==> config.mk <==
export PLATFORM = asap7
export DESIGN_NAME = fft_frame_ctrl
export DESIGN_NICKNAME = d
export VERILOG_FILES = /design/src/rtl/fft_frame_ctrl_pkg.sv /design/src/rtl/fft_frame_ctrl_start_delay.sv /design/src/rtl/fft_frame_ctrl.sv
export SDC_FILE = /design/constraint.sdc
export NUM_CORES = 1
export LEC_CHECK = 0
export BUFFER_PORTS_ARGS = -buffer_cell BUFx2_ASAP7_75t_R
export CAP_MARGIN = 15
export CORE_MARGIN = 2
export CORE_UTILIZATION = 35
export CORNER = BC
export CTS_CLUSTER_DIAMETER = 30
export DETAILED_ROUTE_END_ITERATION = 10
export PLACE_DENSITY_LB_ADDON = 0.08
export RECOVER_POWER = 100
export REMOVE_ABC_BUFFERS = 1
export SLEW_MARGIN = 20
export SYNTH_ARGS = -nofsm -noshare
export SYNTH_HDL_FRONTEND = slang
export SYNTH_SLANG_ARGS = --single-unit
==> constraint.sdc <==
# times in ps, capacitances in fF
create_clock -name i_clk -period 230 [get_ports i_clk]
set_clock_uncertainty 5 [all_clocks]
set_input_delay 11.5 -clock i_clk [delete_from_list [all_inputs] [get_ports i_clk]]
set_output_delay 11.5 -clock i_clk [all_outputs]
set_load 2 [all_outputs]
==> src/rtl/fft_frame_ctrl_pkg.sv <==
// Shared types and helpers for the FFT frame controller and its FFT datapath neighbours.
// Holds the sample type, the controller state encoding and the frame-length helpers.
package fft_frame_ctrl_pkg;

    localparam int FPT_W = 16;

    typedef logic signed [FPT_W-1:0] fpt;

    typedef enum logic {
        ST_IDLE = 1'b0,
        ST_LOAD = 1'b1
    } ctrl_state_e;

    function automatic int frame_len(input int log2_len);
        return 1 << log2_len;
    endfunction

    function automatic int log2_ceil(input int value);
        int r;
        r = 0;
        while ((1 << r) < value) r++;
        return r;
    endfunction

endpackage

==> src/rtl/fft_frame_ctrl_start_delay.sv <==
// fft_start_delay: LAT-stage shift register for the frame-start pulse.
// o_fire is the last stage; o_any reports whether any start is still in flight.
module fft_start_delay #(
    parameter int LAT = 11
) (
    input  logic i_clk,
    input  logic i_rst_n,
    input  logic i_start,
    output logic o_fire,
    output logic o_any
);

    logic [LAT-1:0] r_line;

    always_ff @(posedge i_clk or negedge i_rst_n) begin
        if (!i_rst_n) begin
            r_line <= '0;
        end else begin
            r_line[0] <= i_start;
            for (int k = 1; k < LAT; k++) begin
                r_line[k] <= r_line[k-1];
            end
        end
    end

    assign o_fire = r_line[LAT-1];
    assign o_any  = |r_line;

endmodule

==> src/rtl/fft_frame_ctrl.sv <==
// Frames an upstream sample stream into 2**N-sample FFT frames and tracks the output window.
//   state   | meaning
//   ST_IDLE | waiting for the first sample of a frame (accepted only while i_en)
//   ST_LOAD | streaming samples 1..L-1 of the frame, zero-filling any gaps
module fft_frame_ctrl
    import fft_frame_ctrl_pkg::*;
#(
    parameter int N   = 3,
    parameter int LAT = (1 << N) + N,
    parameter int CW  = 16
) (
    input  logic          i_clk,
    input  logic          i_rst_n,
    input  logic          i_en,
    input  logic          i_in_valid,
    input  fpt            i_in_data,
    output logic          o_in_ready,
    output logic          o_fft_start,
    output fpt            o_fft_ip,
    output logic          o_out_valid,
    output logic          o_out_first,
    output logic          o_out_last,
    output logic [N-1:0]  o_out_idx,
    output logic          o_busy,
    output logic          o_underrun,
    output logic [CW-1:0] o_frame_cnt
);

    localparam int           L        = frame_len(N);
    localparam logic [N-1:0] IDX_LAST = N'(L - 1);

    ctrl_state_e   r_state;
    ctrl_state_e   w_state_nxt;
    logic [N-1:0]  r_cnt;
    logic [N-1:0]  w_cnt_nxt;
    logic          w_in_ready;
    logic          w_start_nxt;
    fpt            w_ip_nxt;
    logic          w_zero_fill;

    logic          r_fft_start;
    fpt            r_fft_ip;
    logic          r_underrun;

    logic          w_fire;
    logic          w_line_any;
    logic          r_out_valid;
    logic [N-1:0]  r_out_idx;
    logic [CW-1:0] r_frame_cnt;
    logic          w_win_last;

    always_comb begin
        w_state_nxt = r_state;
        w_cnt_nxt   = r_cnt;
        w_in_ready  = 1'b0;
        w_start_nxt = 1'b0;
        w_ip_nxt    = '0;
        w_zero_fill = 1'b0;
        case (r_state)
            ST_IDLE: begin
                w_in_ready = i_en;
                if (i_en && i_in_valid) begin
                    w_state_nxt = ST_LOAD;
                    w_cnt_nxt   = N'(1);
                    w_start_nxt = 1'b1;
                    w_ip_nxt    = i_in_data;
                end
            end
            ST_LOAD: begin
                // The FFT pipeline never stalls, so a missing sample becomes a zero slot.
                w_in_ready = 1'b1;
                w_cnt_nxt  = r_cnt + 1'b1;
                if (i_in_valid) begin
                    w_ip_nxt = i_in_data;
                end else begin
                    w_zero_fill = 1'b1;
                end
                if (r_cnt == IDX_LAST) begin
                    w_state_nxt = ST_IDLE;
                end
            end
            default: begin
                w_state_nxt = ST_IDLE;
            end
        endcase
    end

    always_ff @(posedge i_clk or negedge i_rst_n) begin
        if (!i_rst_n) begin
            r_state <= ST_IDLE;
            r_cnt   <= '0;
        end else begin
            r_state <= w_state_nxt;
            r_cnt   <= w_cnt_nxt;
        end
    end

    always_ff @(posedge i_clk or negedge i_rst_n) begin
        if (!i_rst_n) begin
            r_fft_start <= 1'b0;
            r_fft_ip    <= '0;
            r_underrun  <= 1'b0;
        end else begin
            r_fft_start <= w_start_nxt;
            r_fft_ip    <= w_ip_nxt;
            r_underrun  <= r_underrun | w_zero_fill;
        end
    end

    // Fed with fft_start's D input so the registered window opens exactly LAT cycles after fft_start.
    fft_start_delay #(
        .LAT (LAT)
    ) u_start_delay (
        .i_clk   (i_clk),
        .i_rst_n (i_rst_n),
        .i_start (w_start_nxt),
        .o_fire  (w_fire),
        .o_any   (w_line_any)
    );

    assign w_win_last = r_out_valid && (r_out_idx == IDX_LAST);

    always_ff @(posedge i_clk or negedge i_rst_n) begin
        if (!i_rst_n) begin
            r_out_valid <= 1'b0;
            r_out_idx   <= '0;
            r_frame_cnt <= '0;
        end else begin
            if (w_fire) begin
                r_out_valid <= 1'b1;
                r_out_idx   <= '0;
            end else if (r_out_valid) begin
                r_out_idx <= r_out_idx + 1'b1;
                if (w_win_last) begin
                    r_out_valid <= 1'b0;
                end
            end
            if (w_win_last) begin
                r_frame_cnt <= r_frame_cnt + 1'b1;
            end
        end
    end

    assign o_in_ready  = i_rst_n & w_in_ready;
    assign o_fft_start = r_fft_start;
    assign o_fft_ip    = r_fft_ip;
    assign o_out_valid = r_out_valid;
    assign o_out_first = r_out_valid && (r_out_idx == '0);
    assign o_out_last  = w_win_last;
    assign o_out_idx   = r_out_idx;
    assign o_busy      = (r_state == ST_LOAD) | r_out_valid | w_line_any;
    assign o_underrun  = r_underrun;
    assign o_frame_cnt = r_frame_cnt;

endmodule

==> asap7_excerpts/config.mk <==
# From asap7/config.mk (excerpt)
# A value set with ?= is a default, which the design's own settings replace.
export DONT_USE_CELLS          = *x1p*_ASAP7* *xp*_ASAP7*
export DONT_USE_CELLS          += SDF* ICG*
export IO_PLACER_H             ?= M4
export IO_PLACER_V             ?= M5
export PLACE_DENSITY ?= 0.60
export MIN_ROUTING_LAYER       ?= M2
export MIN_CLK_ROUTING_LAYER   ?= M4
export MAX_ROUTING_LAYER       ?= M7
==> asap7_excerpts/tech.lef <==
# From asap7/lef/asap7_tech_1x_201209.lef (excerpt)
LAYER M1
  TYPE ROUTING ;
  DIRECTION VERTICAL ;
  PITCH 0.036 ;
  WIDTH 0.018 ;
END M1
LAYER M2
  TYPE ROUTING ;
  DIRECTION HORIZONTAL ;
  WIDTH 0.018 ;
  PITCH 0.045 0.036 ;
END M2
LAYER M3
  TYPE ROUTING ;
  DIRECTION VERTICAL ;
  PITCH 0.036 ;
  WIDTH 0.018 ;
END M3
LAYER M4
  TYPE ROUTING ;
  DIRECTION HORIZONTAL ;
  PITCH 0.048 ;
  WIDTH 0.024 ;
END M4
LAYER M5
  TYPE ROUTING ;
  DIRECTION VERTICAL ;
  PITCH 0.048 ;
  WIDTH 0.024 ;
END M5
LAYER M6
  TYPE ROUTING ;
  DIRECTION HORIZONTAL ;
  PITCH 0.064 ;
  WIDTH 0.032 ;
END M6
LAYER M7
  TYPE ROUTING ;
  DIRECTION VERTICAL ;
  PITCH 0.064 ;
  WIDTH 0.032 ;
  TYPE ROUTING ;
  DIRECTION VERTICAL ;
END M7
# From asap7/lef/asap7sc7p5t_28_R_1x_220121a.lef (excerpt)
SITE asap7sc7p5t
  CLASS CORE ;
  SIZE 0.054 BY 0.270 ;
END asap7sc7p5t
==> asap7_excerpts/setRC.tcl <==
# From asap7/setRC.tcl (excerpt)
# kohm/um and fF/um, for estimates until the routed wires are extracted.
set_layer_rc -layer M2 -resistance 4.62311E-02 -capacitance 1.84542E-01
set_layer_rc -layer M3 -resistance 3.63251E-02 -capacitance 1.53955E-01
set_layer_rc -layer M4 -resistance 2.03083E-02 -capacitance 1.89434E-01
set_layer_rc -layer M5 -resistance 1.93005E-02 -capacitance 1.71593E-01
set_layer_rc -layer M6 -resistance 1.18619E-02 -capacitance 1.76146E-01
set_layer_rc -layer M7 -resistance 1.25311E-02 -capacitance 1.47030E-01
set_wire_rc -signal -resistance 3.23151E-02 -capacitance 1.73323E-01
set_wire_rc -clock -resistance 5.13971E-02 -capacitance 1.44549E-01
==> asap7_excerpts/cells.lib <==
/* An excerpt, not the whole library; the values are those that the flow read. Cells: for some kinds
   of gate, the type with the most total area after synthesis of run 1. It also covers part of the
   worst setup path after layout of run 1. Some of that path's arcs have their delay table, with
   only the index points near the path's slews and loads. All files have the units and conditions of
   the first. Other cells, attributes and tables are omitted. */
/* asap7/lib/NLDM/asap7sc7p5t_INVBUF_RVT_FF_nldm_220122.lib.gz */
library (asap7sc7p5t_INVBUF_RVT_FF_nldm_211120) {
  delay_model : table_lookup;
  capacitive_load_unit (1,ff);
  leakage_power_unit : "1pW";
  time_unit : "1ps";
  voltage_unit : "1V";
  input_threshold_pct_fall : 50;
  input_threshold_pct_rise : 50;
  nom_temperature : 0;
  nom_voltage : 0.77;
  output_threshold_pct_fall : 50;
  output_threshold_pct_rise : 50;
  slew_lower_threshold_pct_fall : 10;
  slew_lower_threshold_pct_rise : 10;
  slew_upper_threshold_pct_fall : 90;
  slew_upper_threshold_pct_rise : 90;
  operating_conditions (PVT_0P77V_0C) {
    process : 1;
    temperature : 0;
    voltage : 0.77;
  }
  cell (INVx1_ASAP7_75t_R) {
    area : 0.04374;
    leakage_power () {
      value : 32.6162;
    }
    pin (Y) {
      direction : output;
      function : "!A";
    }
    pin (A) {
      direction : input;
      capacitance : 0.683716;
    }
  }
}
/* asap7/lib/NLDM/asap7sc7p5t_SIMPLE_RVT_FF_nldm_211120.lib.gz */
library (asap7sc7p5t_SIMPLE_RVT_FF_nldm_250407) {
  lu_table_template (delay_template_7x7) {
    variable_1 : input_net_transition;
    variable_2 : total_output_net_capacitance;
  }
  cell (AND2x2_ASAP7_75t_R) {
    area : 0.08748;
    cell_leakage_power : 91.3895;
    leakage_power () {
      value : 91.3895;
    }
    pin (Y) {
      direction : output;
      function : "(A * B)";
    }
    pin (A) {
      direction : input;
      capacitance : 0.565527;
    }
    pin (B) {
      direction : input;
      capacitance : 0.577011;
    }
  }
  cell (OR3x1_ASAP7_75t_R) {
    area : 0.08748;
    pin (Y) {
      direction : output;
      function : "(A) + (B) + (C)";
      timing () {
        related_pin : "A";
        timing_sense : positive_unate;
        timing_type : combinational;
        cell_fall (delay_template_7x7) {
          index_1 ("20, 40, 80");
          index_2 ("5.76, 11.52");
          values ( \
            "36.2849, 49.9621", \
            "41.0852, 54.8386", \
            "47.8224, 61.7935" \
          );
        }
      }
    }
    pin (A) {
      direction : input;
      capacitance : 0.653695;
    }
    pin (B) {
      direction : input;
      capacitance : 0.613187;
    }
    pin (C) {
      direction : input;
      capacitance : 0.646268;
    }
  }
  cell (OR5x1_ASAP7_75t_R) {
    area : 0.11664;
    pin (Y) {
      direction : output;
      function : "(A) + (B) + (C) + (D) + (E)";
      timing () {
        related_pin : "E";
        timing_sense : positive_unate;
        timing_type : combinational;
        cell_fall (delay_template_7x7) {
          index_1 ("40, 80");
          index_2 ("1.44, 2.88, 5.76");
          values ( \
            "39.3605, 44.5211, 53.0345", \
            "42.4702, 47.7857, 56.4203" \
          );
        }
      }
    }
    pin (A) {
      direction : input;
      capacitance : 0.56734;
    }
    pin (B) {
      direction : input;
      capacitance : 0.522478;
    }
    pin (C) {
      direction : input;
      capacitance : 0.520474;
    }
    pin (D) {
      direction : input;
      capacitance : 0.52088;
    }
    pin (E) {
      direction : input;
      capacitance : 0.561649;
    }
  }
  cell (OR5x2_ASAP7_75t_R) {
    area : 0.13122;
    pin (Y) {
      direction : output;
      function : "(A) + (B) + (C) + (D) + (E)";
      timing () {
        related_pin : "E";
        timing_sense : positive_unate;
        timing_type : combinational;
        cell_fall (delay_template_7x7) {
          index_1 ("10, 20, 40");
          index_2 ("1.44, 2.88, 5.76");
          values ( \
            "39.629, 43.2119, 48.9314", \
            "41.0687, 44.6497, 50.3752", \
            "43.5211, 47.094, 52.8211" \
          );
        }
      }
    }
    pin (A) {
      direction : input;
      capacitance : 0.567263;
    }
    pin (B) {
      direction : input;
      capacitance : 0.522543;
    }
    pin (C) {
      direction : input;
      capacitance : 0.520554;
    }
    pin (D) {
      direction : input;
      capacitance : 0.52043;
    }
    pin (E) {
      direction : input;
      capacitance : 0.562403;
    }
  }
  cell (XNOR2x1_ASAP7_75t_R) {
    area : 0.17496;
    pin (Y) {
      direction : output;
      function : "(A * B) + (!A * !B)";
      timing () {
        related_pin : "B";
        timing_sense : non_unate;
        timing_type : combinational;
        cell_rise (delay_template_7x7) {
          index_1 ("5, 10, 20");
          index_2 ("0.72, 1.44");
          values ( \
            "7.48955, 9.42992", \
            "8.69749, 10.626", \
            "10.4827, 12.7339" \
          );
        }
      }
    }
    pin (A) {
      direction : input;
      capacitance : 1.68122;
    }
    pin (B) {
      direction : input;
      capacitance : 1.69924;
    }
  }
  cell (XNOR2x2_ASAP7_75t_R) {
    area : 0.16038;
    cell_leakage_power : 154.365;
    leakage_power () {
      value : 154.365;
    }
    pin (Y) {
      direction : output;
      function : "(A * B) + (!A * !B)";
    }
    pin (A) {
      direction : input;
      capacitance : 1.08224;
    }
    pin (B) {
      direction : input;
      capacitance : 1.01434;
    }
  }
}
/* asap7/lib/NLDM/asap7sc7p5t_SEQ_RVT_FF_nldm_220123.lib */
library (asap7sc7p5t_SEQ_RVT_FF_nldm_220123) {
  lu_table_template (delay_template_7x7) {
    variable_1 : input_net_transition;
    variable_2 : total_output_net_capacitance;
  }
  cell (DFFASRHQNx1_ASAP7_75t_R) {
    area : 0.37908;
    leakage_power () {
      value : 190.671;
    }
    pin (QN) {
      direction : output;
      function : "IQN";
      timing () {
        related_pin : "CLK";
        timing_sense : non_unate;
        timing_type : rising_edge;
        cell_fall (delay_template_7x7) {
          index_1 ("10, 20, 40");
          index_2 ("1.44, 2.88, 5.76");
          values ( \
            "41.9779, 48.2945, 57.9249", \
            "44.7739, 51.0991, 60.73", \
            "48.9207, 55.2367, 64.8754" \
          );
        }
      }
    }
    pin (CLK) {
      direction : input;
      capacitance : 0.503152;
    }
    pin (D) {
      direction : input;
      capacitance : 0.623429;
    }
    pin (RESETN) {
      direction : input;
      capacitance : 0.802909;
    }
    pin (SETN) {
      direction : input;
      capacitance : 1.16446;
    }
    ff (IQN,IQNN) {
      clear : "!SETN";
      clocked_on : "CLK";
      next_state : "!D";
      preset : "!RESETN";
    }
  }
}
After elaboration in Yosys (flattened, before gate mapping)

Cells that the tools add are included.
Widths: inputs -> output; s select.

Bitwise logic cells: 5
Equality and inequality tests: 3
Add/subtract/negate cells: 3
Muxes and demuxes: 17
Reductions and logical operators: 6

Operators by type and width:

| kind                  | count |
|---|---|
| $mux 16               | 2 |
| $pmux 16 s2           | 1 |
| $add 16x1->16 const B | 1 |
| $reduce_or 11->1      | 1 |
| $mux 3                | 3 |
| $mux 1                | 8 |
| $add 3x1->3 const B   | 2 |
| $eq 3x3->1 const B    | 2 |
| $pmux 3 s2            | 1 |
| $pmux 1 s2            | 2 |
| $logic_and 1x1->1     | 3 |
| $logic_not 3->1       | 1 |
| $or 1x1->1            | 3 |
| $ne 2x2->1 const B    | 1 |
| $reduce_bool 2->1     | 1 |
| $and 1x1->1           | 1 |
| $not 1->1             | 1 |

Output and inout bits: 42
Input bits: 20
Bits in registers: 53
Word-level logic and storage cells: 43

Logic depth before layout (Yosys ltp)

Gate-level depths: netlist of run 1.

Word-level depth: 5
Mapped depth: 6

Cells and area by module

Synthesis of run 1 repeated with hierarchy kept, for this count alone.

Cell total of the unflattened synthesis: 196
Area total of the unflattened synthesis: 31.537 um2

By module, submodules not included:

| module          | times used | area an instance (um2) | cells each | sequential area each (um2) |
|---|---|---|---|---|
| fft_frame_ctrl  | 1          | 26.390                 | 169        | 15.921 |
| fft_start_delay | 1          | 5.147                  | 27         | 4.170 |

Worst setup path before layout of run 1

OpenSTA, ideal clock, no wires.

Path type: register -> register
Start point: register r_out_valid, in the netlist o_out_valid
End point: register r_frame_cnt[14], in the netlist o_frame_cnt[14]
Data required time: 209.7 ps
Data arrival time: 181.4 ps
Setup time: 15.3 ps
Cell stages (with the launch flop): 6
Slack: 28.3 ps
Cells stage by stage: DFFASRHQNx1 > OR5x2 > OR3x1 > BUFx6f > OR5x1 > XNOR2x1

Longest elaborated chain between the ends: 1

RTL lines:

| what                   | line                  | RTL |
|---|---|---|
| from (decl)            | fft_frame_ctrl.sv:47  | `logic r_out_valid;` |
| from (signal assigned) | fft_frame_ctrl.sv:125 | `r_out_valid <= 1'b0;` |
| from (signal assigned) | fft_frame_ctrl.sv:130 | `r_out_valid <= 1'b1;` |
| from (signal assigned) | fft_frame_ctrl.sv:135 | `r_out_valid <= 1'b0;` |
| $logic_and 1x1->1      | fft_frame_ctrl.sv:121 | `assign w_win_last = r_out_valid && (r_out_idx == IDX_LAST);` |
| to (signal assigned)   | fft_frame_ctrl.sv:139 | `r_frame_cnt <= r_frame_cnt + 1'b1;` |
| to (decl)              | fft_frame_ctrl.sv:49  | `logic [CW-1:0] r_frame_cnt;` |

No other way between the ends.
A chain may end at the register's enable or synchronous reset.

Worst setup path after layout of run 1

Start point: register r_frame_cnt[0], in the netlist o_frame_cnt[0]
End point: register r_frame_cnt[14], in the netlist o_frame_cnt[14]

Longest elaborated chain between the ends: 1

RTL lines:

| what          | line |
|---|---|
| $add 16x1->16 | fft_frame_ctrl.sv:139 |

No other way between the ends.

The excerpt's cells in the synthesized netlist of run 1

Instances and area:

| library cell                  | count | total area (um2) |
|---|---|---|
| DFFASRHQNx1                   | 52    | 19.712 |
| INVx1                         | 53    | 2.318 |
| AND2x2                        | 21    | 1.837 |
| XNOR2x2                       | 8     | 1.283 |
| OR3x1                         | 8     | 0.700 |
| XNOR2x1                       | 4     | 0.700 |
| OR5x2                         | 1     | 0.131 |
| OR5x1                         | 1     | 0.117 |
| types not in the excerpt (19) | 43    | 4.403 |
| all cells                     | 191   | 31.201 |

Cell delays on the worst setup path of the routed design of run 1

Loads are pin plus wire capacitance. Wire resistance can move a delay away from a plain table lookup.

Path type: register -> register
Launch clock arrival: 41.9 ps

Arc by arc:

| library cell | timing arc | edges        | wire delay to the input (ps) | input transition (ps) | fanout | load (fF) | cell delay (ps) | output arrival (ps) |
|---|---|---|---|---|---|---|---|---|
| DFFASRHQNx1  | CLK -> QN  | rise -> fall | 0.0                          | 32.8                  | 2      | 1.54      | 47.8            | 89.7 |
| OR5x2        | E -> Y     | fall -> fall | 0.2                          | 19.8                  | 5      | 4.43      | 47.4            | 137.3 |
| OR3x1        | A -> Y     | fall -> fall | 0.8                          | 23.4                  | 8      | 7.31      | 39.9            | 178.0 |
| OR5x1        | E -> Y     | fall -> fall | 1.7                          | 43.1                  | 1      | 1.73      | 40.6            | 220.3 |
| XNOR2x1      | B -> Y     | fall -> rise | 0.1                          | 17.3                  | 1      | 0.68      | 9.9             | 230.3 |

Data arrival time: 230.3 ps
Data required time: 253.9 ps
Slack: 23.6 ps

==> flow_summary_export.csv, run 1 <==
group,metric,value,unit
outcome,outcome,"finished clean",
drt,violation_count_after_the_first_detailed_routing_iteration,46,
final_layout,n_antenna_cell,0,
logic_synthesis,synthMostInstantiatedCell,"INVx1_ASAP7_75t_R",
die,num_io_pins,62,
grt,global_route.usage.total,4.30,%
logic_synthesis,synth_top_cells_by_area,"DFFASRHQNx1_ASAP7_75t_R 63%, INVx1_ASAP7_75t_R 7.4%, AND2x2_ASAP7_75t_R 5.9%",
final_layout,flip_flop_and_latch_area,19.7,um^2
setup_path,critical_path.reg2reg.endpoint,"o_frame_cnt[14]$_DFFE_PN0P_",
cts,clock-sinks,52,
die,core_area,85.8,um^2
power_and_ir_drop,power-per-cell-area,19800,nW/um^2
logic_synthesis,synth.distinct_cells,27,
grt,globalRouteOverflowTotal,0,
setup_path,critical_path_arrival,230,ps
die,chipHeight,13.4,um
die,die_outline_area,181,um^2
final_layout,multi_input_area,8.76,um^2
logic_synthesis,ys_seq_elements,52,
cts,cts_buffers,5,
setup_path,regToRegStartpoint,"o_frame_cnt[0]$_DFFE_PN0P_",
power_and_ir_drop,power.total,886,uW
setup_path,reg2reg_depth,4,
placed_design,place.port_buffers,61,
placed_design,dp.cells,372,
die,std_cell_rows,34,
cts,h-tree-depth,2,
power_and_ir_drop,max-vdd-ir-drop,7.33,mV
setup_path,worst-setup-path-type,"reg2reg",
setup_path,crit_path_start,"o_frame_cnt[0]$_DFFE_PN0P_",
final_layout,num-fill-cells,500,
setup_path,worstSetupStartpointType,"flip-flop",
logic_synthesis,synth_sequential_area_ratio,63.2,%
cts,clk_transition_reported_paths,37,ps
logic_synthesis,synth_largest_area_cell,"DFFASRHQNx1_ASAP7_75t_R",
setup_path,regToRegSetupSlack,24,ps
cts,clk_path_buf_depth,2,
placed_design,place_congestion,0.526,
drt,top_signal_layer_used,"M5",
drt,drc,0,
logic_synthesis,async_flop_share,100,%
final_layout,area_growth_syn_to_layout,43.5,%
logic_synthesis,netlist.area_leader.share,63.2,%
cts,clock_latency,44,ps
setup_path,endpoint_kind,"flip-flop",
logic_synthesis,syn_area,31.2,um^2
die,floorplan.die.width,13.4,um
setup_path,timing.critical_path.required,254,ps
timing,final.hold.worst_slack,2.86,ps
timing,achievable-frequency,4.84,GHz
drt,wl_per_cell,1.43,um
job,max-cap-violations,0,
cts,tritoncts_clock_tree,"built",
grt,grt_max_degree,27,
drt,routed-wl-m3,290,um
timing,setup_viol_count_final,0,
timing,finalWorstPathRequiredPeriod,206,ps
drt,wl_final,626,um
die,initial_core_util,36.4,%
power_and_ir_drop,power.leakage,20.7,nW
timing,tightest_slew,87.0,ps
timing,setup_tns,0,ps
final_layout,final_cell_count_no_fill,437,
final_layout,final_nets,388,
logic_synthesis,synth.yosys.warnings,1,
drt,ant_nets,0,
logic_synthesis,post_synth.cell_area_avg,0.163,um^2
worst_hold_path,hold_path.class,"in2reg",
logic_synthesis,syn-instance-count,191,
placed_design,dp.final_hpwl,461,um
timing,maxSlewHeadroom,72.8,%
setup_path,setup.worst_path.end,"o_frame_cnt[14]$_DFFE_PN0P_",
grt,grt_pass1_wl,1.00,mm
grt,grt_pass1_vias,2045,
logic_synthesis,synth.cells.most_frequent,"53 x INVx1_ASAP7_75t_R, 52 x DFFASRHQNx1_ASAP7_75t_R, 21 x AND2x2_ASAP7_75t_R, 8 x OR3x1_ASAP7_75t_R, 8 x XNOR2x2_ASAP7_75t_R",
timing,rsz_0062_raised_after_global_routing,"false",
cts,count_of_buffers_added_by_post_cts_timing_repair_for_setup,0,
drt,m4RoutedLength,80,um
cts,postCtsHoldBufs,56,
timing,layout_worst_path_cycle_share,89.7,%
drt,number_of_iterations_in_the_first_detailed_routing_pass,2,
cts,post_cts_resized,0,
cts,root_buffer,"BUFx2_ASAP7_75t_R",
timing,report.final.slew_viol_count,0,
drt,wl_m2,232,um
drt,vias_per_cell,4.92,
logic_synthesis,ys.flop_type,"DFFASRHQNx1_ASAP7_75t_R",
drt,total_vias_in_the_final_route,2149,
setup_path,path_max_fanout,8,
final_layout,layout-drive-gt1-share,46.9,%
timing,finalHoldViolations,0,
[how the worst min path moves through the flow]
stage | start | end | slack (ps) | depth (start not counted)
CTS | i_in_valid | r_cnt[0]$_DFFE_PN0P_ | 0.8 | 5
finish | i_en | u_start_delay.r_line[0]$_DFF_PN0_ | 3 | 4
global placement | i_in_valid | o_underrun$_DFF_PN0_ | 18 | 2
floorplan | i_rst_n | o_fft_ip[0]$_DFF_PN0_ | -10 | 0
detailed placement | i_in_valid | o_underrun$_DFF_PN0_ | 18 | 2
global route | i_en | u_start_delay.r_line[0]$_DFF_PN0_ | 0.3 | 4
[power breakdown]
group,total (mW),switching (mW),internal [mW]
Sequential,0.377,0.0462,0.331
Combinational,0.332,0.153,0.179
Clock,0.177,0.112,0.0653
Total,0.886,0.311,0.575
[layer usage]
layer / vias up / track usage [%]
M1: 865 / -
M2: 1137 / 8.43
M3: 115 / 8.28
M4: 32 / 3.12
M5: 0 / 1.35
M6: 0 / 0
M7: - / 0
[per-stage QoR]
step | util (%) | area [um^2] | setup slack [ps]
2_1_floorplan | - | 33.1 | 27.6
3_3_place_gp | 46.6 | 39.9 | 30.8
3_5_place_dp | 46.6 | 39.9 | 29.8
4_1_cts | 52.2 | 44.8 | 23.4
5_1_grt | 52.2 | 44.8 | 17.3
6_report | 52.2 | 44.8 | 23.6
[final cells by class]
type | instances | share of cell area (%)
sequential | 52 | 44.0
timing repair buffer | 123 | 20.0
multi-input combinational | 81 | 19.6
inverter | 53 | 5.18
tie | 52 | 5.08
tap | 68 | 4.43
clock buffer | 6 | 1.34
clock inverter | 2 | 0.358
[kinds of logic (layout without fill, tap and decap cells)]
| kind of cell | after synthesis | after routing | synth area share [%] |
|---|---|---|---|
| AO/OA/AOI/OAI | 12 | 12 | 3.93 |
| XOR/XNOR | 13 | 13 | 6.87 |
| buffers and inverters | 57 | 184 | 8.60 |
| flip-flops | 52 | 52 | 63.2 |
| other | 1 | 52 | 0.140 |
| AND/OR/NAND/NOR | 56 | 56 | 17.3 |
[cell usage in the layout, fill, tap and decap left out, drive strengths merged]
cell / instances
AND2: 21
OAI21: 5
NOR3: 1
NAND2: 2
OR5: 2
AND4: 5
AND3: 4
BUF: 129
OR4: 4
OR2: 2
INV: 55
TIEHI: 52
XOR2: 1
NOR2: 2
DFFASRHQN: 52
OA21: 2
AO21: 5
XNOR2: 12
OR3: 13
[state kept, by name (all words and copies together) (netlist names)]
signal and cells:
o_fft_ip 16, o_frame_cnt 16, o_out_idx 3, o_out_valid 1
o_underrun 1, r_cnt 3, r_state 1, u_start_delay.r_line 11
[critical path: stages, from the launching register on]
cell	delay (ps)
DFFASRHQNx1_ASAP7_75t_R	48
OR5x2_ASAP7_75t_R	47
OR3x1_ASAP7_75t_R	40
OR5x1_ASAP7_75t_R	41
XNOR2x1_ASAP7_75t_R	10
Power figures use the tool's default switching activity.
==> run 2, diff against run 1 <==
Settings changed: ABC_AREA set to 1, CTS_BUF_LIST set to BUFx8_ASAP7_75t_R.
Clock period 230 ps to 210 ps, I/O delays scaled along.
==> run 2 against run 1 <==
Compared with the run above:
- the flow now finishes with violations (negative hold slack)
- highest routed layer unchanged
- sequential share of layout area down 0.50 points
- combinational power up 6.6%
- first-iteration DRC count down 22%
- critical path depth unchanged
- synthesized cell count up 14%
- critical path type is now reg2out
- worst hold slack worse by 3.4 ps
- non-clock buffer count down 40
- clock-buffer cell count unchanged
- utilization down 4.8 points
==> flow_summary_export.csv, run 2 <==
group,metric,value,unit
setup_path,crit_path_start,"r_state$_DFF_PN0_",
drt,number_of_iterations_in_the_first_detailed_routing_pass,2,
die,die_outline_area,193,um^2
logic_synthesis,ys_seq_elements,52,
final_layout,final_design_instance_area_without_fill,45.3,um^2
logic_synthesis,synth.cells.most_frequent,"56 x INVx1_ASAP7_75t_R, 52 x DFFASRHQNx1_ASAP7_75t_R, 17 x OA211x2_ASAP7_75t_R, 16 x NOR2x1_ASAP7_75t_R, 11 x NAND2x1_ASAP7_75t_R",
placed_design,dp.final_hpwl,531,um
grt,grt_pass1_vias,2128,
power_and_ir_drop,net-switching-power,377,uW
setup_path,worst-setup-path-type,"reg2out",
power_and_ir_drop,cell_internal_pwr,660,uW
drt,wl_final,677,um
final_layout,area_growth_syn_to_layout,32.2,%
die,std_cell_rows,36,
timing,final.hold.worst_slack,-0.503,ps
drt,drc,0,
job,max-cap-violations,0,
placed_design,placedInstanceArea,42.9,um^2
timing,achievable-frequency,5.17,GHz
die,initial_core_util,35.9,%
final_layout,layout_common_cells,"83 x BUFx2_ASAP7_75t_R, 57 x INVx1_ASAP7_75t_R, 52 x DFFASRHQNx1_ASAP7_75t_R, 52 x TIEHIx1_ASAP7_75t_R, 17 x OA211x2_ASAP7_75t_R",
logic_synthesis,synth.distinct_cells,26,
setup_path,critPathMaxStageDelay,54,ps
final_layout,mostFrequentLayoutCell,"BUFx2_ASAP7_75t_R",
drt,vias_per_cell,5.23,
power_and_ir_drop,max-vdd-ir-drop,6.42,mV
cts,clock_latency,37,ps
grt,grt_pass1_wl,1.09,mm
logic_synthesis,ys.flop_type,"DFFASRHQNx1_ASAP7_75t_R",
cts,clk_path_buf_depth,2,
logic_synthesis,synthMostInstantiatedCell,"INVx1_ASAP7_75t_R",
setup_path,cp_cell_sequence,"INVx1 -> BUFx2 -> OA21x2 -> BUFx2",
grt,grt_max_degree,37,
logic_synthesis,synth_top_cells_by_area,"DFFASRHQNx1_ASAP7_75t_R 58%, INVx1_ASAP7_75t_R 7.1%, OA211x2_ASAP7_75t_R 5.8%",
setup_path,regToRegStartpoint,"o_out_idx[0]$_DFFE_PN0P_",
final_layout,flip_flop_and_latch_area,19.7,um^2
setup_path,regToRegSetupSlack,27,ps
die,floorplan.die.width,13.9,um
timing,postLayoutSetupSlackWorst,16.7,ps
final_layout,num-fill-cells,548,
setup_path,slowest_stage,"DFFASRHQNx1_ASAP7_75t_R",
final_layout,finalCoreUtilization,47.4,%
die,num_io_pins,62,
setup_path,timing.critical_path.required,195,ps
outcome,violations_in_the_final_reports,"negative hold slack",
outcome,outcome,"finished, violations left",
setup_path,path_max_fanout,18,
placed_design,preCtsSetupSlack,32.8,ps
power_and_ir_drop,power-per-cell-area,22900,nW/um^2
drt,ant_nets,0,
setup_path,critical_path_buf_inv_count,3,
power_and_ir_drop,power.total,1.04,mW
final_layout,n_antenna_cell,0,
final_layout,final_nets,374,
logic_synthesis,netlist.area_leader.share,57.5,%
die,chipHeight,13.9,um
cts,h-tree-depth,2,
setup_path,critical_path_arrival,178,ps
placed_design,place.port_buffers,61,
die,core_area,95.5,um^2
logic_synthesis,synth.yosys.warnings,1,
power_and_ir_drop,share_clk_of_total_power,24.4,%
power_and_ir_drop,sw_ratio,36.4,%
logic_synthesis,synth_sequential_area_ratio,57.5,%
timing,layout_worst_path_cycle_share,92.1,%
power_and_ir_drop,seqPwrFrac,41.4,%
setup_path,critical_path.reg2reg.endpoint,"o_frame_cnt[15]$_DFFE_PN0P_",
final_layout,final_cell_count_no_fill,427,
power_and_ir_drop,comb_power_share,34.2,%
logic_synthesis,synth_largest_area_cell,"DFFASRHQNx1_ASAP7_75t_R",
power_and_ir_drop,power.leakage,19.2,nW
setup_path,critPathTopFamily,"buffers and inverters",
cts,tritoncts_clock_tree,"built",
worst_hold_path,hold_path.class,"in2async",
setup_path,critPathMostFrequentCell,"BUFx2_ASAP7_75t_R",
logic_synthesis,syn_area,34.3,um^2
setup_path,worstSetupStartpointType,"flip-flop",
logic_synthesis,synthSimpleGateAreaFrac,18.0,%
cts,clock-sinks,52,
final_layout,layout-drive-gt1-share,37.2,%
timing,finalWorstPathRequiredPeriod,193,ps
grt,global_route.usage.total,4.36,%
logic_synthesis,synth-xor-area-share,4.38,%
logic_synthesis,synth_comb_area_leader,"simple AND/OR/NAND/NOR gates",
cts,cts_buffers,5,
timing,tightest_slew,112,ps
timing,setup_viol_count_final,0,
placed_design,dp.cells,399,
final_layout,multi_input_area,11.2,um^2
drt,wl_per_cell,1.59,um
drt,violation_count_after_the_first_detailed_routing_iteration,36,
logic_synthesis,post_synth.cell_area_avg,0.158,um^2
logic_synthesis,syn-instance-count,217,
timing,maxSlewHeadroom,64.9,%
logic_synthesis,async_flop_share,100,%
timing,setup_tns,0,ps
timing,rsz_0062_raised_after_global_routing,"false",
timing,report.final.slew_viol_count,0,
setup_path,reg2reg_depth,5,
setup_path,endpoint_kind,"primary output",
timing,finalHoldViolations,2,
logic_synthesis,synth_adder_area_share,0,%
cts,clk_transition_reported_paths,14,ps
grt,globalRouteOverflowTotal,0,
placed_design,place_congestion,0.534,
drt,total_vias_in_the_final_route,2234,
cts,root_buffer,"BUFx8_ASAP7_75t_R",
logic_synthesis,synth-compound-area-share,11.1,%
cts,count_of_buffers_added_by_post_cts_timing_repair_for_setup,0,
-- run 2: cell types whose count changed after synthesis, sizes merged, moves of 4 or more --
| cell | delta |
|---|---|
| AND2 | -14 |
| AOI21 | +7 |
| INV | +6 |
| NAND2 | +12 |
| NAND3 | +6 |
| NOR2 | +19 |
| OA211 | +17 |
| OAI21 | -4 |
| OR3 | -10 |
| OR4 | -4 |
| XNOR2 | -12 |
| XOR2 | +8 |
-- run 2: how the worst max path moves through the flow --
stage,cells past startpoint,slack (ps),endpoint
CTS,4,20,o_busy
detailed placement,5,33,o_frame_cnt[15]$_DFFE_PN0P_
finish,4,17,o_in_ready
global placement,5,36,o_frame_cnt[15]$_DFFE_PN0P_
global route,4,10,o_in_ready
floorplan,5,40,o_frame_cnt[15]$_DFFE_PN0P_
-- run 2: logic make-up (layout without fill, tap and decap cells) --
logic type,Yosys count,count (layout)
buffers and inverters,63,150
and+or+nand+nor,58,58
DFF,52,52
AOI/OAI and AO/OA,34,34
xor gates and xnor gates,9,9
other,1,52
-- run 2: worst reg2reg max path, stage delays in order (launching register included) --
cell	delay, ps
DFFASRHQNx1_ASAP7_75t_R	54
NOR2x2_ASAP7_75t_R	18
NAND3x1_ASAP7_75t_R	24
NOR2x2_ASAP7_75t_R	28
NAND2x1_ASAP7_75t_R	16
XOR2x2_ASAP7_75t_R	25
-- run 2: final cells by class --
cell class | count | area share (%)
flip-flops and latches | 52 | 43.5
multi-input cells | 101 | 24.8
repair buffers | 83 | 13.4
inverters | 59 | 6.02
tie cells | 52 | 5.02
well taps | 72 | 4.64
clock buffers | 6 | 2.32
clock inverters | 2 | 0.290
-- run 2: layer usage --
layer,vias to the layer above,GRT usage [%],wire length (um)
M6,0,0,0
M5,0,1.25,19
M1,873,-,-
M4,31,3.33,87
M3,111,8.41,319
M2,1219,8.49,250
M7,-,0,0
-- run 2: repair_timing --
item	4_1_cts	5_1_grt
endpoints found under the setup margin	0	0
endpoints found under the hold margin	32	2
hold buffers	18	2
gates resized for setup	0	0
-- run 2: power by group through the flow --
| stage | combinational, mW | clock [mW] | sequential (mW) |
|---|---|---|---|
| 2_1_floorplan | 0.265 | 0 | 0.430 |
| 3_3_place_gp | 0.362 | 0 | 0.437 |
| 3_5_place_dp | 0.363 | 0 | 0.437 |
| 4_1_cts | 0.372 | 0.260 | 0.431 |
| 5_1_grt | 0.377 | 0.269 | 0.435 |
| 6_report | 0.354 | 0.253 | 0.430 |
==> run 3, diff against run 2 <==
Clock period 210 ps to 230 ps, I/O delays scaled along.
==> run 3 against run 2 <==
Compared with the run above:
- register-to-register slack gained 7 ps
- die area is the same
- largest cell class unchanged
- worst hold slack better by 3.1 ps
- critical path depth up 1
- wire length unchanged
- final area shrank 1.0%
- sequential share of layout area rose by 0.45 points
- critical endpoint is now o_frame_cnt[14]$_DFFE_PN0P_
- the flow now finishes without violations
- power is 11% lower
- worst setup slack improved by 18 ps
- clock power decreased by 18%
- utilization down 0.49 points
- combinational power decreased by 7.1%
- largest power group unchanged
==> flow_summary_export.csv, run 3 (synthesis results as in run 2) <==
group,metric,value,unit
outcome,outcome,"finished clean",
cts,h-tree-depth,2,
grt,grt_max_degree,53,
timing,setup_tns,0,ps
setup_path,worst-setup-path-type,"reg2reg",
final_layout,final_nets,370,
cts,clock-sinks,52,
grt,global_route.usage.total,4.38,%
grt,grt_pass1_wl,1.09,mm
placed_design,place.port_buffers,61,
final_layout,area_growth_syn_to_layout,30.8,%
final_layout,finalCoreUtilization,46.9,%
die,die_outline_area,193,um^2
timing,finalHoldViolations,0,
drt,wl_final,677,um
timing,layout_worst_path_cycle_share,85.0,%
placed_design,dp.cells,399,
drt,total_vias_in_the_final_route,2170,
timing,tightest_slew,167,ps
timing,maxSlewHeadroom,47.9,%
setup_path,critical_path_arrival,215,ps
setup_path,cp_cell_sequence,"INVx1 -> NAND3x2 -> NOR2x1 -> NAND2x2 -> XOR2x2",
timing,finalWorstPathRequiredPeriod,196,ps
setup_path,critPathTopFamily,"simple AND/OR/NAND/NOR gates",
timing,report.final.slew_viol_count,0,
timing,achievable-frequency,5.11,GHz
die,num_io_pins,62,
worst_hold_path,hold_path.class,"in2reg",
cts,postCtsHoldBufs,16,
power_and_ir_drop,max-vdd-ir-drop,6.94,mV
cts,count_of_buffers_added_by_post_cts_timing_repair_for_setup,0,
final_layout,n_antenna_cell,0,
timing,postLayoutSetupSlackWorst,34.4,ps
cts,clk_transition_reported_paths,15,ps
cts,clock_latency,37,ps
drt,vias_per_cell,5.14,
timing,setup_viol_count_final,0,
cts,post_cts_resized,0,
timing,final.hold.worst_slack,2.62,ps
placed_design,preCtsSetupSlack,53.4,ps
setup_path,timing.critical_path.required,249,ps
final_layout,num-fill-cells,535,
drt,ant_nets,0,
placed_design,placedInstanceArea,42.9,um^2
die,core_area,95.5,um^2
setup_path,endpoint_kind,"flip-flop",
job,max-cap-violations,0,
cts,tritoncts_clock_tree,"built",
placed_design,dp.final_hpwl,522,um
cts,root_buffer,"BUFx8_ASAP7_75t_R",
grt,globalRouteOverflowTotal,0,
setup_path,path_max_fanout,7,
final_layout,layout_common_cells,"79 x BUFx2_ASAP7_75t_R, 59 x INVx1_ASAP7_75t_R, 52 x DFFASRHQNx1_ASAP7_75t_R, 52 x TIEHIx1_ASAP7_75t_R, 18 x NOR2x1_ASAP7_75t_R",
setup_path,slowest_stage,"DFFASRHQNx1_ASAP7_75t_R",
drt,number_of_iterations_in_the_first_detailed_routing_pass,3,
die,chipHeight,13.9,um
cts,clk_path_buf_depth,2,
die,std_cell_rows,36,
drt,drc,0,
placed_design,place_congestion,0.538,
power_and_ir_drop,power.total,925,uW
power_and_ir_drop,power-per-cell-area,20600,nW/um^2
final_layout,final_design_instance_area_without_fill,44.8,um^2
final_layout,mostFrequentLayoutCell,"BUFx2_ASAP7_75t_R",
setup_path,critPathMaxStageDelay,55,ps
setup_path,critical_path_buf_inv_count,1,
die,initial_core_util,35.9,%
final_layout,final_cell_count_no_fill,422,
timing,rsz_0062_raised_after_global_routing,"false",
drt,wl_per_cell,1.60,um
drt,violation_count_after_the_first_detailed_routing_iteration,33,
setup_path,worstSetupStartpointType,"flip-flop",
grt,grt_pass1_vias,2165,
power_and_ir_drop,power.leakage,18.9,nW
cts,cts_buffers,5,
die,floorplan.die.width,13.9,um
final_layout,layout-drive-gt1-share,35.7,%
run 3: layout make-up:
type / instances / area, um^2 / share of cell area [%]
timing repair buffer: 79 / 5.76 / 12.8
clock inverter: 2 / 0.102 / 0.228
tie: 52 / 2.27 / 5.07
clock buffer: 5 / 0.875 / 1.95
inverter: 59 / 2.68 / 5.99
tap: 72 / 2.10 / 4.68
multi-input combinational: 101 / 11.3 / 25.2
sequential: 52 / 19.7 / 44.0
run 3: final timing paths:
path                                              startpoint                                 to  slack [ps]  cells past startpoint
setup / recovery                    o_out_idx[2]$_DFFE_PN0P_        o_frame_cnt[14]$_DFFE_PN0P_          34                      5
hold / removal                                  i_in_data[4]              o_fft_ip[4]$_DFF_PN0_           3                      3
setup reg to reg                    o_out_idx[2]$_DFFE_PN0P_        o_frame_cnt[14]$_DFFE_PN0P_          34                      5
hold reg to reg            u_start_delay.r_line[6]$_DFF_PN0_  u_start_delay.r_line[7]$_DFF_PN0_          28                      1
max in group asynchronous                            i_rst_n             o_fft_ip[13]$_DFF_PN0_         170                      2
min in group asynchronous                            i_rst_n           o_out_idx[1]$_DFFE_PN0P_          16                      2
run 3: metal layers:
metal / vias to the layer above / GRT usage [%] / routed length [um]
M1: 867 / - / -
M2: 1162 / 8.89 / 257
M3: 110 / 8.09 / 304
M4: 31 / 3.35 / 92
M5: 0 / 1.33 / 22
M6: 0 / 0 / 0
M7: - / 0 / 0
run 3: power by group:
group | internal [mW] | switching, mW
Sequential | 0.330 | 0.0575
Combinational | 0.149 | 0.180
Clock | 0.101 | 0.107
run 3: tightest hold or removal path, delay by kind of cell:
kind	cells	cell delay, ps
buf+inv	2	22
compound gates	1	24
